Note: the PDK is modified. The flow below ran on ASAP7 with modified .lib files, in which the cells' delays, pin capacitances and power were randomly rescaled. The results are therefore not those of the original ASAP7. The other PDK files (.lef, .gds, wire RC) are unchanged.

===== src/rtl/uart_rx_param.sv =====
// UART receiver: 2-flop synchroniser, mid-bit sampling from an internal
// clocks-per-bit divider, valid/ready output with parity/framing/overrun flags.
module uart_rx_param #(
  parameter int DATA_BITS    = 8,
  parameter int PARITY_MODE  = 2,
  parameter int STOP_BITS    = 1,
  parameter int CLKS_PER_BIT = 16
) (
  input  logic                 clk,
  input  logic                 rst_n,
  input  logic                 rx,
  output logic [DATA_BITS-1:0] data_out,
  output logic                 data_valid,
  input  logic                 data_ready,
  output logic                 parity_error,
  output logic                 framing_error,
  output logic                 overrun_error,
  output logic                 busy
);

  localparam int CNT_W = $clog2(CLKS_PER_BIT);
  localparam int IDX_W = $clog2(DATA_BITS);
  localparam logic [CNT_W-1:0] CNT_LAST  = CNT_W'(CLKS_PER_BIT - 1);
  localparam logic [CNT_W-1:0] CNT_MID   = CNT_W'(CLKS_PER_BIT / 2 - 1);
  localparam logic [IDX_W-1:0] DATA_LAST = IDX_W'(DATA_BITS - 1);
  localparam logic [IDX_W-1:0] STOP_LAST = IDX_W'(STOP_BITS - 1);

  typedef enum logic [2:0] {
    IDLE, START, DATA, PARITY, STOP, BREAK_WAIT
  } state_t;

  state_t               state_q;
  logic [1:0]           sync_q;
  logic [CNT_W-1:0]     cnt_q;
  logic [IDX_W-1:0]     idx_q;
  logic [DATA_BITS-1:0] shift_q;
  logic                 perr_q;
  logic                 ferr_q;
  logic [DATA_BITS-1:0] data_out_q;
  logic                 data_valid_q;
  logic                 parity_error_q;
  logic                 framing_error_q;
  logic                 overrun_q;

  logic rx_s;
  logic frame_done;
  logic ferr_d;
  logic perr_d;
  logic shift_par;

  assign rx_s      = sync_q[1];
  assign shift_par = ^shift_q;

  always_comb begin
    frame_done = (state_q == STOP) && (cnt_q == CNT_LAST) && (idx_q == STOP_LAST);
    ferr_d     = ferr_q | ~rx_s;
    perr_d     = (PARITY_MODE == 1) ? (rx_s ^ shift_par) : ~(rx_s ^ shift_par);
  end

  always_ff @(posedge clk or negedge rst_n) begin
    if (!rst_n) begin
      state_q         <= IDLE;
      sync_q          <= 2'b11;
      cnt_q           <= '0;
      idx_q           <= '0;
      shift_q         <= '0;
      perr_q          <= 1'b0;
      ferr_q          <= 1'b0;
      data_out_q      <= '0;
      data_valid_q    <= 1'b0;
      parity_error_q  <= 1'b0;
      framing_error_q <= 1'b0;
      overrun_q       <= 1'b0;
    end else begin
      sync_q    <= {sync_q[0], rx};
      overrun_q <= 1'b0;

      if (data_valid_q && data_ready) begin
        data_valid_q <= 1'b0;
      end

      // A frame completing while the previous word is still unaccepted is dropped.
      if (frame_done) begin
        if (!data_valid_q || data_ready) begin
          data_out_q      <= shift_q;
          parity_error_q  <= perr_q;
          framing_error_q <= ferr_d;
          data_valid_q    <= 1'b1;
        end else begin
          overrun_q <= 1'b1;
        end
      end

      case (state_q)
        IDLE: begin
          cnt_q <= '0;
          if (!rx_s) begin
            state_q <= START;
          end
        end

        START: begin
          if (cnt_q == CNT_MID) begin
            if (rx_s) begin
              state_q <= IDLE;
            end else begin
              cnt_q   <= '0;
              idx_q   <= '0;
              perr_q  <= 1'b0;
              ferr_q  <= 1'b0;
              state_q <= DATA;
            end
          end else begin
            cnt_q <= cnt_q + CNT_W'(1);
          end
        end

        DATA: begin
          if (cnt_q == CNT_LAST) begin
            cnt_q          <= '0;
            shift_q[idx_q] <= rx_s;
            if (idx_q == DATA_LAST) begin
              idx_q   <= '0;
              state_q <= (PARITY_MODE != 0) ? PARITY : STOP;
            end else begin
              idx_q <= idx_q + IDX_W'(1);
            end
          end else begin
            cnt_q <= cnt_q + CNT_W'(1);
          end
        end

        PARITY: begin
          if (cnt_q == CNT_LAST) begin
            cnt_q   <= '0;
            perr_q  <= perr_d;
            state_q <= STOP;
          end else begin
            cnt_q <= cnt_q + CNT_W'(1);
          end
        end

        STOP: begin
          if (cnt_q == CNT_LAST) begin
            cnt_q  <= '0;
            ferr_q <= ferr_d;
            if (idx_q == STOP_LAST) begin
              idx_q   <= '0;
              state_q <= rx_s ? IDLE : BREAK_WAIT;
            end else begin
              idx_q <= idx_q + IDX_W'(1);
            end
          end else begin
            cnt_q <= cnt_q + CNT_W'(1);
          end
        end

        BREAK_WAIT: begin
          // Line held low past the frame: wait for idle before hunting for a start bit.
          cnt_q <= '0;
          if (rx_s) begin
            state_q <= IDLE;
          end
        end

        default: state_q <= IDLE;
      endcase
    end
  end

  assign data_out      = data_out_q;
  assign data_valid    = data_valid_q;
  assign parity_error  = parity_error_q;
  assign framing_error = framing_error_q;
  assign overrun_error = overrun_q;
  assign busy          = (state_q != IDLE);

endmodule


===== config.mk =====
export PLATFORM = asap7
export DESIGN_NAME = uart_rx_param
export DESIGN_NICKNAME = d
export VERILOG_FILES = /design/src/rtl/uart_rx_param.sv
export SDC_FILE = /design/constraint.sdc
export NUM_CORES = 1
export LEC_CHECK = 0
export BC_NLDM_LIB_FILES = /design/modified/asap7sc7p5t_AO_RVT_FF_nldm_211120.lib /design/modified/asap7sc7p5t_INVBUF_RVT_FF_nldm_220122.lib /design/modified/asap7sc7p5t_OA_RVT_FF_nldm_211120.lib /design/modified/asap7sc7p5t_SIMPLE_RVT_FF_nldm_211120.lib /design/modified/asap7sc7p5t_SEQ_RVT_FF_nldm_220123.lib
export CAP_MARGIN = 10
export CORE_MARGIN = 1
export CORE_UTILIZATION = 45
export CORNER = BC
export CTS_CLUSTER_SIZE = 20
export DETAILED_ROUTE_END_ITERATION = 8
export DONT_BUFFER_PORTS = 1
export SLEW_MARGIN = 20
export SYNTH_ARGS = -nofsm -noshare
export SYNTH_HDL_FRONTEND = slang
export SYNTH_SLANG_ARGS = --single-unit

===== constraint.sdc =====
# times in ps, capacitances in fF
create_clock -name clk -period 539 [get_ports clk]
set_input_delay 26.95 -clock clk [delete_from_list [all_inputs] [get_ports clk]]
set_output_delay 26.95 -clock clk [all_outputs]
set_load 3 [all_outputs]

===== asap7_excerpts/config.mk =====
# Excerpt of asap7/config.mk
# The design's config.mk overrides what is set with ?=.
export DONT_USE_CELLS          = *x1p*_ASAP7* *xp*_ASAP7*
export DONT_USE_CELLS          += SDF* ICG*
export MIN_ROUTING_LAYER       ?= M2
export MIN_CLK_ROUTING_LAYER   ?= M4
export MAX_ROUTING_LAYER       ?= M7

===== asap7_excerpts/tech.lef =====
# Excerpt of asap7/lef/asap7_tech_1x_201209.lef
LAYER M1
  TYPE ROUTING ;
  DIRECTION VERTICAL ;
  PITCH 0.036 ;
  WIDTH 0.018 ;
END M1
LAYER M2
  TYPE ROUTING ;
  DIRECTION HORIZONTAL ;
  WIDTH 0.018 ;
  PITCH 0.045 0.036 ;
END M2
LAYER M3
  TYPE ROUTING ;
  DIRECTION VERTICAL ;
  PITCH 0.036 ;
  WIDTH 0.018 ;
END M3
LAYER M4
  TYPE ROUTING ;
  DIRECTION HORIZONTAL ;
  PITCH 0.048 ;
  WIDTH 0.024 ;
END M4
LAYER M5
  TYPE ROUTING ;
  DIRECTION VERTICAL ;
  PITCH 0.048 ;
  WIDTH 0.024 ;
END M5
LAYER M6
  TYPE ROUTING ;
  DIRECTION HORIZONTAL ;
  PITCH 0.064 ;
  WIDTH 0.032 ;
END M6
LAYER M7
  TYPE ROUTING ;
  DIRECTION VERTICAL ;
  PITCH 0.064 ;
  WIDTH 0.032 ;
  TYPE ROUTING ;
  DIRECTION VERTICAL ;
END M7
# Excerpt of asap7/lef/asap7sc7p5t_28_R_1x_220121a.lef
SITE asap7sc7p5t
  CLASS CORE ;
  SIZE 0.054 BY 0.270 ;
END asap7sc7p5t

===== asap7_excerpts/setRC.tcl =====
# Excerpt of asap7/setRC.tcl
# kohm/um and fF/um, for estimates until the routed wires are extracted.
set_layer_rc -layer M2 -resistance 4.62311E-02 -capacitance 1.84542E-01
set_layer_rc -layer M3 -resistance 3.63251E-02 -capacitance 1.53955E-01
set_layer_rc -layer M4 -resistance 2.03083E-02 -capacitance 1.89434E-01
set_layer_rc -layer M5 -resistance 1.93005E-02 -capacitance 1.71593E-01
set_layer_rc -layer M6 -resistance 1.18619E-02 -capacitance 1.76146E-01
set_layer_rc -layer M7 -resistance 1.25311E-02 -capacitance 1.47030E-01
set_wire_rc -signal -resistance 3.23151E-02 -capacitance 1.73323E-01
set_wire_rc -clock -resistance 5.13971E-02 -capacitance 1.44549E-01

===== asap7_excerpts/modified/cells.lib =====
/* modified .lib: these are not the original PDK's values */
/* Excerpt of the modified library that the flow read. It holds, for a selection of cell families,
   the type with the most total area after synthesis. Some cells of the worst setup path after
   layout are included. Delay tables are given for some arcs of that path, cut to the rows and
   columns near its slews and loads. Further tables are examples, with their first few index points
   only. All files have the units and conditions of the first. Other cells, attributes and tables
   are omitted. */
/* /design/modified/asap7sc7p5t_AO_RVT_FF_nldm_211120.lib (modified) */
library (asap7sc7p5t_AO_RVT_FF_nldm_211120) {
  delay_model : table_lookup;
  capacitive_load_unit (1,ff);
  leakage_power_unit : "1pW";
  time_unit : "1ps";
  voltage_unit : "1V";
  input_threshold_pct_fall : 50;
  input_threshold_pct_rise : 50;
  nom_voltage : 0.77;
  output_threshold_pct_fall : 50;
  output_threshold_pct_rise : 50;
  slew_lower_threshold_pct_fall : 10;
  slew_lower_threshold_pct_rise : 10;
  slew_upper_threshold_pct_fall : 90;
  slew_upper_threshold_pct_rise : 90;
  lu_table_template (delay_template_7x7_x1) {
    variable_1 : input_net_transition;
    variable_2 : total_output_net_capacitance;
  }
  cell (AOI21x1_ASAP7_75t_R) {
    area : 0.11664;
    leakage_power () {
      value : 50.0914;
    }
    pin (Y) {
      direction : output;
      function : "(!A1 * !B) + (!A2 * !B)";
      timing () {
        related_pin : "A1";
        timing_sense : negative_unate;
        timing_type : combinational;
        cell_rise (delay_template_7x7_x1) {
          index_1 ("5, 10");
          index_2 ("0.36, 0.72");
          values ( \
            "7.81826, 9.17572", \
            "9.04994, 10.559" \
          );
        }
      }
    }
    pin (A1) {
      direction : input;
      capacitance : 1.02903;
      rise_capacitance : 1.01532;
      fall_capacitance : 1.02903;
    }
    pin (A2) {
      direction : input;
      capacitance : 0.904509;
      rise_capacitance : 0.903737;
      fall_capacitance : 0.904509;
    }
    pin (B) {
      direction : input;
      capacitance : 1.03054;
      rise_capacitance : 1.03054;
      fall_capacitance : 1.02848;
    }
  }
}
/* /design/modified/asap7sc7p5t_INVBUF_RVT_FF_nldm_220122.lib (modified) */
library (asap7sc7p5t_INVBUF_RVT_FF_nldm_211120) {
  lu_table_template (delay_template_7x7_x1) {
    variable_1 : input_net_transition;
    variable_2 : total_output_net_capacitance;
  }
  cell (BUFx2_ASAP7_75t_R) {
    area : 0.0729;
    leakage_power () {
      value : 39.1404;
    }
    pin (Y) {
      direction : output;
      function : "A";
      timing () {
        related_pin : "A";
        timing_sense : positive_unate;
        timing_type : combinational;
        cell_rise (delay_template_7x7_x1) {
          index_1 ("5, 10");
          index_2 ("1.44, 2.88, 5.76");
          values ( \
            "13.3463, 15.7516, 20.0168", \
            "14.95, 17.3492, 21.6169" \
          );
        }
      }
    }
    pin (A) {
      direction : input;
      capacitance : 0.565501;
      rise_capacitance : 0.565501;
      fall_capacitance : 0.565172;
    }
  }
  cell (INVx1_ASAP7_75t_R) {
    area : 0.04374;
    leakage_power () {
      value : 14.6773;
    }
    pin (Y) {
      direction : output;
      function : "!A";
      timing () {
        related_pin : "A";
        timing_sense : negative_unate;
        timing_type : combinational;
        cell_rise (delay_template_7x7_x1) {
          index_1 ("5, 10");
          index_2 ("0.72, 1.44");
          values ( \
            "4.83918, 6.67921", \
            "6.21629, 8.24607" \
          );
        }
      }
    }
    pin (A) {
      direction : input;
      capacitance : 0.581159;
      rise_capacitance : 0.581126;
      fall_capacitance : 0.581159;
    }
  }
}
/* /design/modified/asap7sc7p5t_OA_RVT_FF_nldm_211120.lib (modified) */
library (asap7sc7p5t_OA_RVT_FF_nldm_211120) {
  lu_table_template (delay_template_7x7_x1) {
    variable_1 : input_net_transition;
    variable_2 : total_output_net_capacitance;
  }
  cell (OA21x2_ASAP7_75t_R) {
    area : 0.10206;
    leakage_power () {
      value : 85.243;
    }
    pin (Y) {
      direction : output;
      function : "(A1 * B) + (A2 * B)";
      timing () {
        related_pin : "A2";
        timing_sense : positive_unate;
        timing_type : combinational;
        cell_fall (delay_template_7x7_x1) {
          index_1 ("20, 40, 80, 160");
          index_2 ("1.44, 2.88, 5.76");
          values ( \
            "28.5257, 31.803, 37.3111", \
            "34.8109, 38.2248, 43.8662", \
            "43.8841, 47.4674, 53.1914", \
            "56.5303, 60.4363, 66.5287" \
          );
        }
      }
    }
    pin (A1) {
      direction : input;
      capacitance : 0.630724;
      rise_capacitance : 0.622322;
      fall_capacitance : 0.630724;
    }
    pin (A2) {
      direction : input;
      capacitance : 0.66146;
      rise_capacitance : 0.66146;
      fall_capacitance : 0.661389;
    }
    pin (B) {
      direction : input;
      capacitance : 0.649047;
      rise_capacitance : 0.649047;
      fall_capacitance : 0.641837;
    }
  }
}
/* /design/modified/asap7sc7p5t_SIMPLE_RVT_FF_nldm_211120.lib (modified) */
library (asap7sc7p5t_SIMPLE_RVT_FF_nldm_250407) {
  lu_table_template (delay_template_7x7) {
    variable_1 : input_net_transition;
    variable_2 : total_output_net_capacitance;
  }
  power_lut_template (power_template_7x7) {
    variable_1 : input_transition_time;
    variable_2 : total_output_net_capacitance;
  }
  cell (AND2x2_ASAP7_75t_R) {
    area : 0.08748;
    cell_leakage_power : 38.3836;
    leakage_power () {
      value : 38.3836;
    }
    pin (Y) {
      direction : output;
      function : "(A * B)";
      timing () {
        related_pin : "A";
        timing_sense : positive_unate;
        timing_type : combinational;
        cell_rise (delay_template_7x7) {
          index_1 ("5, 10");
          index_2 ("1.44, 2.88");
          values ( \
            "21.9897, 25.755", \
            "23.4574, 27.2191" \
          );
        }
      }
      internal_power () {
        related_pin : "B";
        rise_power (power_template_7x7) {
          index_1 ("5, 10");
          index_2 ("1.44, 2.88");
          values ( \
            "0.65832, 0.680304", \
            "0.648366, 0.667582" \
          );
        }
      }
    }
    pin (A) {
      direction : input;
      capacitance : 0.401524;
      rise_capacitance : 0.401524;
      fall_capacitance : 0.393508;
    }
    pin (B) {
      direction : input;
      capacitance : 0.409678;
      rise_capacitance : 0.409059;
      fall_capacitance : 0.409678;
    }
  }
  cell (NAND2x1_ASAP7_75t_R) {
    area : 0.08748;
    cell_leakage_power : 44.5439;
    leakage_power () {
      value : 44.5439;
    }
    pin (Y) {
      direction : output;
      function : "(!A) + (!B)";
      timing () {
        related_pin : "A";
        timing_sense : negative_unate;
        timing_type : combinational;
        cell_rise (delay_template_7x7) {
          index_1 ("20, 40, 80");
          index_2 ("1.44, 2.88, 5.76");
          values ( \
            "17.0414, 21.7662, 30.6842", \
            "22.7042, 28.8605, 38.8484", \
            "30.934, 39.0422, 52.1029" \
          );
        }
      }
    }
    pin (A) {
      direction : input;
      capacitance : 0.863184;
      rise_capacitance : 0.863184;
      fall_capacitance : 0.836248;
    }
    pin (B) {
      direction : input;
      capacitance : 0.86444;
      rise_capacitance : 0.863152;
      fall_capacitance : 0.86444;
    }
  }
  cell (NOR2x1_ASAP7_75t_R) {
    area : 0.08748;
    cell_leakage_power : 28.8999;
    leakage_power () {
      value : 28.8999;
    }
    pin (Y) {
      direction : output;
      function : "(!A * !B)";
      timing () {
        related_pin : "B";
        timing_sense : negative_unate;
        timing_type : combinational;
        cell_fall (delay_template_7x7) {
          index_1 ("10, 20, 40");
          index_2 ("0.72, 1.44, 2.88");
          values ( \
            "8.79624, 11.2497, 15.5982", \
            "10.9248, 14.1689, 19.3568", \
            "13.7841, 18.001, 24.8092" \
          );
        }
      }
    }
    pin (A) {
      direction : input;
      capacitance : 0.91513;
      rise_capacitance : 0.88431;
      fall_capacitance : 0.91513;
    }
    pin (B) {
      direction : input;
      capacitance : 0.92752;
      rise_capacitance : 0.92752;
      fall_capacitance : 0.925873;
    }
  }
  cell (OR2x2_ASAP7_75t_R) {
    area : 0.08748;
    cell_leakage_power : 71.5553;
    leakage_power () {
      value : 71.5553;
    }
    pin (Y) {
      direction : output;
      function : "(A) + (B)";
      timing () {
        related_pin : "B";
        timing_sense : positive_unate;
        timing_type : combinational;
        cell_rise (delay_template_7x7) {
          index_1 ("20, 40");
          index_2 ("1.44, 2.88, 5.76");
          values ( \
            "21.7395, 24.5979, 29.6581", \
            "26.4535, 29.3889, 34.5306" \
          );
        }
      }
    }
    pin (A) {
      direction : input;
      capacitance : 0.476519;
      rise_capacitance : 0.466054;
      fall_capacitance : 0.476519;
    }
    pin (B) {
      direction : input;
      capacitance : 0.474795;
      rise_capacitance : 0.474795;
      fall_capacitance : 0.474321;
    }
  }
  cell (TIEHIx1_ASAP7_75t_R) {
    area : 0.04374;
    cell_leakage_power : 0.579447;
    leakage_power () {
      value : 0.579447;
    }
    pin (H) {
      direction : output;
      function : "1";
    }
  }
  cell (XNOR2x2_ASAP7_75t_R) {
    area : 0.16038;
    cell_leakage_power : 117.317;
    leakage_power () {
      value : 117.317;
    }
    pin (Y) {
      direction : output;
      function : "(A * B) + (!A * !B)";
      timing () {
        related_pin : "A";
        timing_sense : non_unate;
        timing_type : combinational;
        cell_rise (delay_template_7x7) {
          index_1 ("5, 10");
          index_2 ("1.44, 2.88");
          values ( \
            "22.3941, 24.8429", \
            "23.642, 26.0966" \
          );
        }
      }
      internal_power () {
        related_pin : "B";
        rise_power (power_template_7x7) {
          index_1 ("5, 10");
          index_2 ("1.44, 2.88");
          values ( \
            "0.948132, 0.963095", \
            "0.939075, 0.953142" \
          );
        }
      }
    }
    pin (A) {
      direction : input;
      capacitance : 0.779213;
      rise_capacitance : 0.774598;
      fall_capacitance : 0.779213;
    }
    pin (B) {
      direction : input;
      capacitance : 0.730325;
      rise_capacitance : 0.730325;
      fall_capacitance : 0.661116;
    }
  }
}
/* /design/modified/asap7sc7p5t_SEQ_RVT_FF_nldm_220123.lib (modified) */
library (asap7sc7p5t_SEQ_RVT_FF_nldm_220123) {
  lu_table_template (delay_template_7x7) {
    variable_1 : input_net_transition;
    variable_2 : total_output_net_capacitance;
  }
  power_lut_template (passive_power_template_7x1) {
    variable_1 : input_transition_time;
  }
  cell (DFFASRHQNx1_ASAP7_75t_R) {
    area : 0.37908;
    leakage_power () {
      value : 173.511;
    }
    pin (QN) {
      direction : output;
      function : "IQN";
      timing () {
        related_pin : "CLK";
        timing_sense : non_unate;
        timing_type : rising_edge;
        cell_fall (delay_template_7x7) {
          index_1 ("10, 20, 40");
          index_2 ("5.76, 11.52, 23.04");
          values ( \
            "51.5532, 65.3795, 90.0404", \
            "54.0497, 67.8736, 92.5297", \
            "57.7391, 71.5715, 96.258" \
          );
        }
      }
    }
    pin (CLK) {
      direction : input;
      capacitance : 0.352206;
      rise_capacitance : 0.352206;
      fall_capacitance : 0.352071;
      internal_power () {
        when : "(!D * !RESETN * !SETN * !QN)";
        rise_power (passive_power_template_7x1) {
          index_1 ("5, 10, 20");
          values ( \
            "0.291015, 0.286804, 0.282726" \
          );
        }
      }
    }
    pin (D) {
      direction : input;
      capacitance : 0.4364;
      rise_capacitance : 0.4364;
      fall_capacitance : 0.434358;
    }
    pin (RESETN) {
      direction : input;
      capacitance : 0.562036;
      rise_capacitance : 0.562036;
      fall_capacitance : 0.560212;
    }
    pin (SETN) {
      direction : input;
      capacitance : 0.815122;
      rise_capacitance : 0.813477;
      fall_capacitance : 0.815122;
    }
    ff (IQN,IQNN) {
      clear : "!SETN";
      clocked_on : "CLK";
      next_state : "!D";
      preset : "!RESETN";
    }
  }
}

# results with the modified .lib
Cells and area after synthesis, for the excerpt's cell types

Instances and area:

| cell                          | count | total area (um2) |
|---|---|---|
| DFFASRHQNx1                   | 34    | 12.889 |
| XNOR2x2                       | 10    | 1.604 |
| AND2x2                        | 17    | 1.487 |
| AOI21x1                       | 12    | 1.400 |
| OA21x2                        | 13    | 1.327 |
| INVx1                         | 27    | 1.181 |
| NAND2x1                       | 11    | 0.962 |
| NOR2x1                        | 11    | 0.962 |
| OR2x2                         | 7     | 0.612 |
| BUFx2                         | 8     | 0.583 |
| TIEHIx1                       | 1     | 0.044 |
| types not in the excerpt (18) | 65    | 7.086 |
| total                         | 216   | 30.137 |

Cell delays on the worst setup path of the routed design

With extracted wires. A load is pins plus wire; the timer also models wire resistance, so a delay can differ from the table's value at that load.

Path type: register to register
Launch clock arrival: 38.6 ps

Arc by arc:

| cell        | arc     | edges      | input wire delay (ps) | input transition (ps) | load capacitance (fF) | arc delay (ps) |
|---|---|---|---|---|---|---|
| DFFASRHQNx1 | CLK->QN | rise->fall | 0.0                   | 22.9                  | 14.37                 | 72.0 |
| NAND2x1     | A->Y    | fall->rise | 4.8                   | 78.8                  | 1.50                  | 31.0 |
| OR2x2       | B->Y    | rise->rise | 0.1                   | 32.9                  | 4.14                  | 29.8 |
| NOR2x1      | B->Y    | rise->fall | 0.1                   | 20.9                  | 1.83                  | 15.7 |
| OA211x2     | C->Y    | fall->fall | 0.2                   | 27.1                  | 8.82                  | 61.1 |
| OA21x2      | A2->Y   | fall->fall | 0.5                   | 41.4                  | 0.48                  | 32.8 |

Data arrival time: 286.8 ps
Data required time: 574.1 ps
Path slack: 287.3 ps

# results with the modified .lib
==> metrics <==
sequential area share after synthesis=42.8%; Reg2Reg Capture Point=framing_error; max cap viols=0; GR Overflow Total=0; Adder-Cell Fraction of Synth Area=0%; buffers added on ports=0; Compound-Gate Fraction of Synth Area=18.4%; leading area contributor after synthesis=DFFASRHQNx1; Yosys top cell area share=42.8%; Crit path depth=5; setup TNS=0 ps; logic gate share of total power=49.0%; clk slew on worst S/H paths=23 ps; final core occ=50.9%; clock group share of total power=17.8%; placed cell area=32.4 sq um; Req. time, crit path=574 ps; fin worst setup slack=287 ps; Core Box Area=66.0 sq um; dpl hpwl=368 um; vias in the first global route=1,710; drt initial violations=72; CTS resizes=0; Ys Warns=1; DR vias=2,008; worst hold slack=0.818 ps; n_diodes=0; VDD IR max=1780 uV; Mapped Area=30.1 sq um; Worst R2R Setup Slack=287 ps; Setup Viol. Count Final=0; Design Area, Final=33.6 sq um; WS Path Type=register to register; RSZ-0062 raised after global routing=no; Pwr Total=0.358 mW; Simple-Gate Fraction of Synth Area=26.3%; first-pass GRT wire length=824 um; Power Dens Cells=10,700 mW/mm^2; residual DRC count=0; DR vias/cell=6.50; CP max stage cell=DFFASRHQNx1; period utilization=46.7%; dpl cells=297; Initial Util=45.6%; startpoint type of the worst setup path=register; Tot GR Track Use=6.38%; Worst-Margin Slew=89.4 ps; outcome=finished clean; # IOs=17; fin cells=309; area delta synth->final=11.5%; Worst Clk Skew=3.32 ps; Critical Path AT=287 ps; Netlist cell types=29; gpl congestion=0.537; filler cell count=363; Crit Path Max Fanout=20; Crit path max-delay family=compound AO/OA/AOI/OAI gates; crit path cell chain=NAND2x1 -> OR2x2 -> NOR2x1 -> OA211x2 -> OA21x2; largest net degree at the start of global routing=35; CTS sink cnt=34; # H-tree levels=2; Hold Fails Final Rpt=0; xor/xnor cell area share of the yosys netlist=5.32%; dpl ws=295 ps; main area contributors after synthesis=DFFASRHQNx1 43%, XNOR2x2 5.3%, AND2x2 4.9%; Post-Route WL=509 um; worst hold path class=input pin to asynchronous set/reset pin; CTS tree=done; CTS root buffer=BUFx2; main combinational cell family by area after synthesis=simple AND/OR/NAND/NOR gates; ANT nets after route=0; synthesis-stage register bit count=34; Setup crit end kind=register; worst reg2reg startpoint=state_q[1]; minimum clock period=252 ps; Buf/Inv on CP=0; postcts setup bufs=0; Max clock buf depth=2; Pre-Repair DR Iteration Count=4; Pint=0.218 mW; Row Count=30; Die ar.=104 sq um; share of cells above drive strength 1=27.3%; cell count after synthesis=216; crit-path max cell delay=72 ps; CTS buffer count=5; clock latency on the worst-skew pair=39 ps; share of total power in sequential cells=33.2%; syn_area_per_cell=0.140 sq um; FF-to-FF path depth=5; leakage=11.4 nW; final net count=252; fin. max-slew vios=0; Die H=10.2 um; slew margin rel.=72.1%; Die Span X=10.2 um; WL per Instance=1.65 um; fmax=3970 MHz; switching power=0.140 mW; Net Sw Frac=39.1%; commonest non-fill, non-tap cells in the layout=34 x DFFASRHQNx1, 34 x TIEHIx1, 27 x INVx1
==> routing by layer <==
layer,vias up,GRT usage [%],routed length (um)
M7,-,0,0
M6,0,0,0
M5,0,1.64,10
M4,12,2.18,47
M3,103,11.9,239
M2,1127,15.6,212
M1,766,-,-
==> cell type report <==
type	count	area (sq um)	share of cell area (%)
timing repair buffer	4	0.292	0.868
inverter	27	1.18	3.51
tie	34	1.49	4.43
tap	60	1.75	5.21
clock inverter	1	0.0875	0.260
clock buffer	7	0.831	2.47
multi-input combinational	142	15.1	44.9
sequential	34	12.9	38.4
==> repair_timing <==
action,CTS,global route
hold endpoints to repair,35,0
hold buffers,4,0
setup endpoints to repair,0,0
==> worst reg2reg max path: stages, from the launching register on <==
cell and delay [ps]:
DFFASRHQNx1 72, NAND2x1 36, OR2x2 30, NOR2x1 16, OA211x2 61, OA21x2 33
==> synth_stat cells (all sizes together) <==
master / count
NAND2: 11
OR5: 4
BUF: 12
NAND3: 3
TIEHI: 1
AO221: 3
OR3: 5
OR4: 5
AO32: 4
AOI211: 1
AOI21: 12
OAI22: 1
NOR2: 11
DFFASRHQN: 34
INV: 27
OA21: 13
OR2: 7
AOI22: 1
XNOR2: 10
NOR3: 2
OA22: 1
AND4: 6
AND3: 12
OA211: 6
AO21: 7
AND2: 17
==> worst max path at each step <==
stage                from             to  slack, ps
4_1_cts        state_q[1]  framing_error        290
5_1_grt        state_q[1]  framing_error        281
3_3_place_gp   state_q[1]  framing_error        298
2_1_floorplan    cnt_q[3]       idx_q[2]        305
6_report       state_q[1]  framing_error        287
3_5_place_dp   state_q[1]  framing_error        295
==> power by group through the flow <==
stage | Clock (mW) | Sequential, mW | Combinational, mW
finish | 0.0639 | 0.119 | 0.175
global route | 0.0676 | 0.121 | 0.183
CTS | 0.0652 | 0.119 | 0.175
detailed placement | 0 | 0.121 | 0.172
global placement | 0 | 0.121 | 0.173
floorplan | 0 | 0.0999 | 0.184
==> registers in the layout, indices dropped and copies added (netlist names) <==
signal	cells
parity_error	1
framing_error	1
shift_q	8
data_valid	1
data_out	8
ferr_q	1
perr_q	1
idx_q	3
cnt_q	4
overrun_error	1
sync_q	2
state_q	3
==> cell families (layout without fill, tap and decap cells) <==
family,after synthesis,in the layout
compound gates,49,49
buf+inv,39,39
xor+xnor,10,10
flops,34,34
other cells,1,34
simple gates,83,83
No activity file was read; power rests on OpenSTA's default activity.
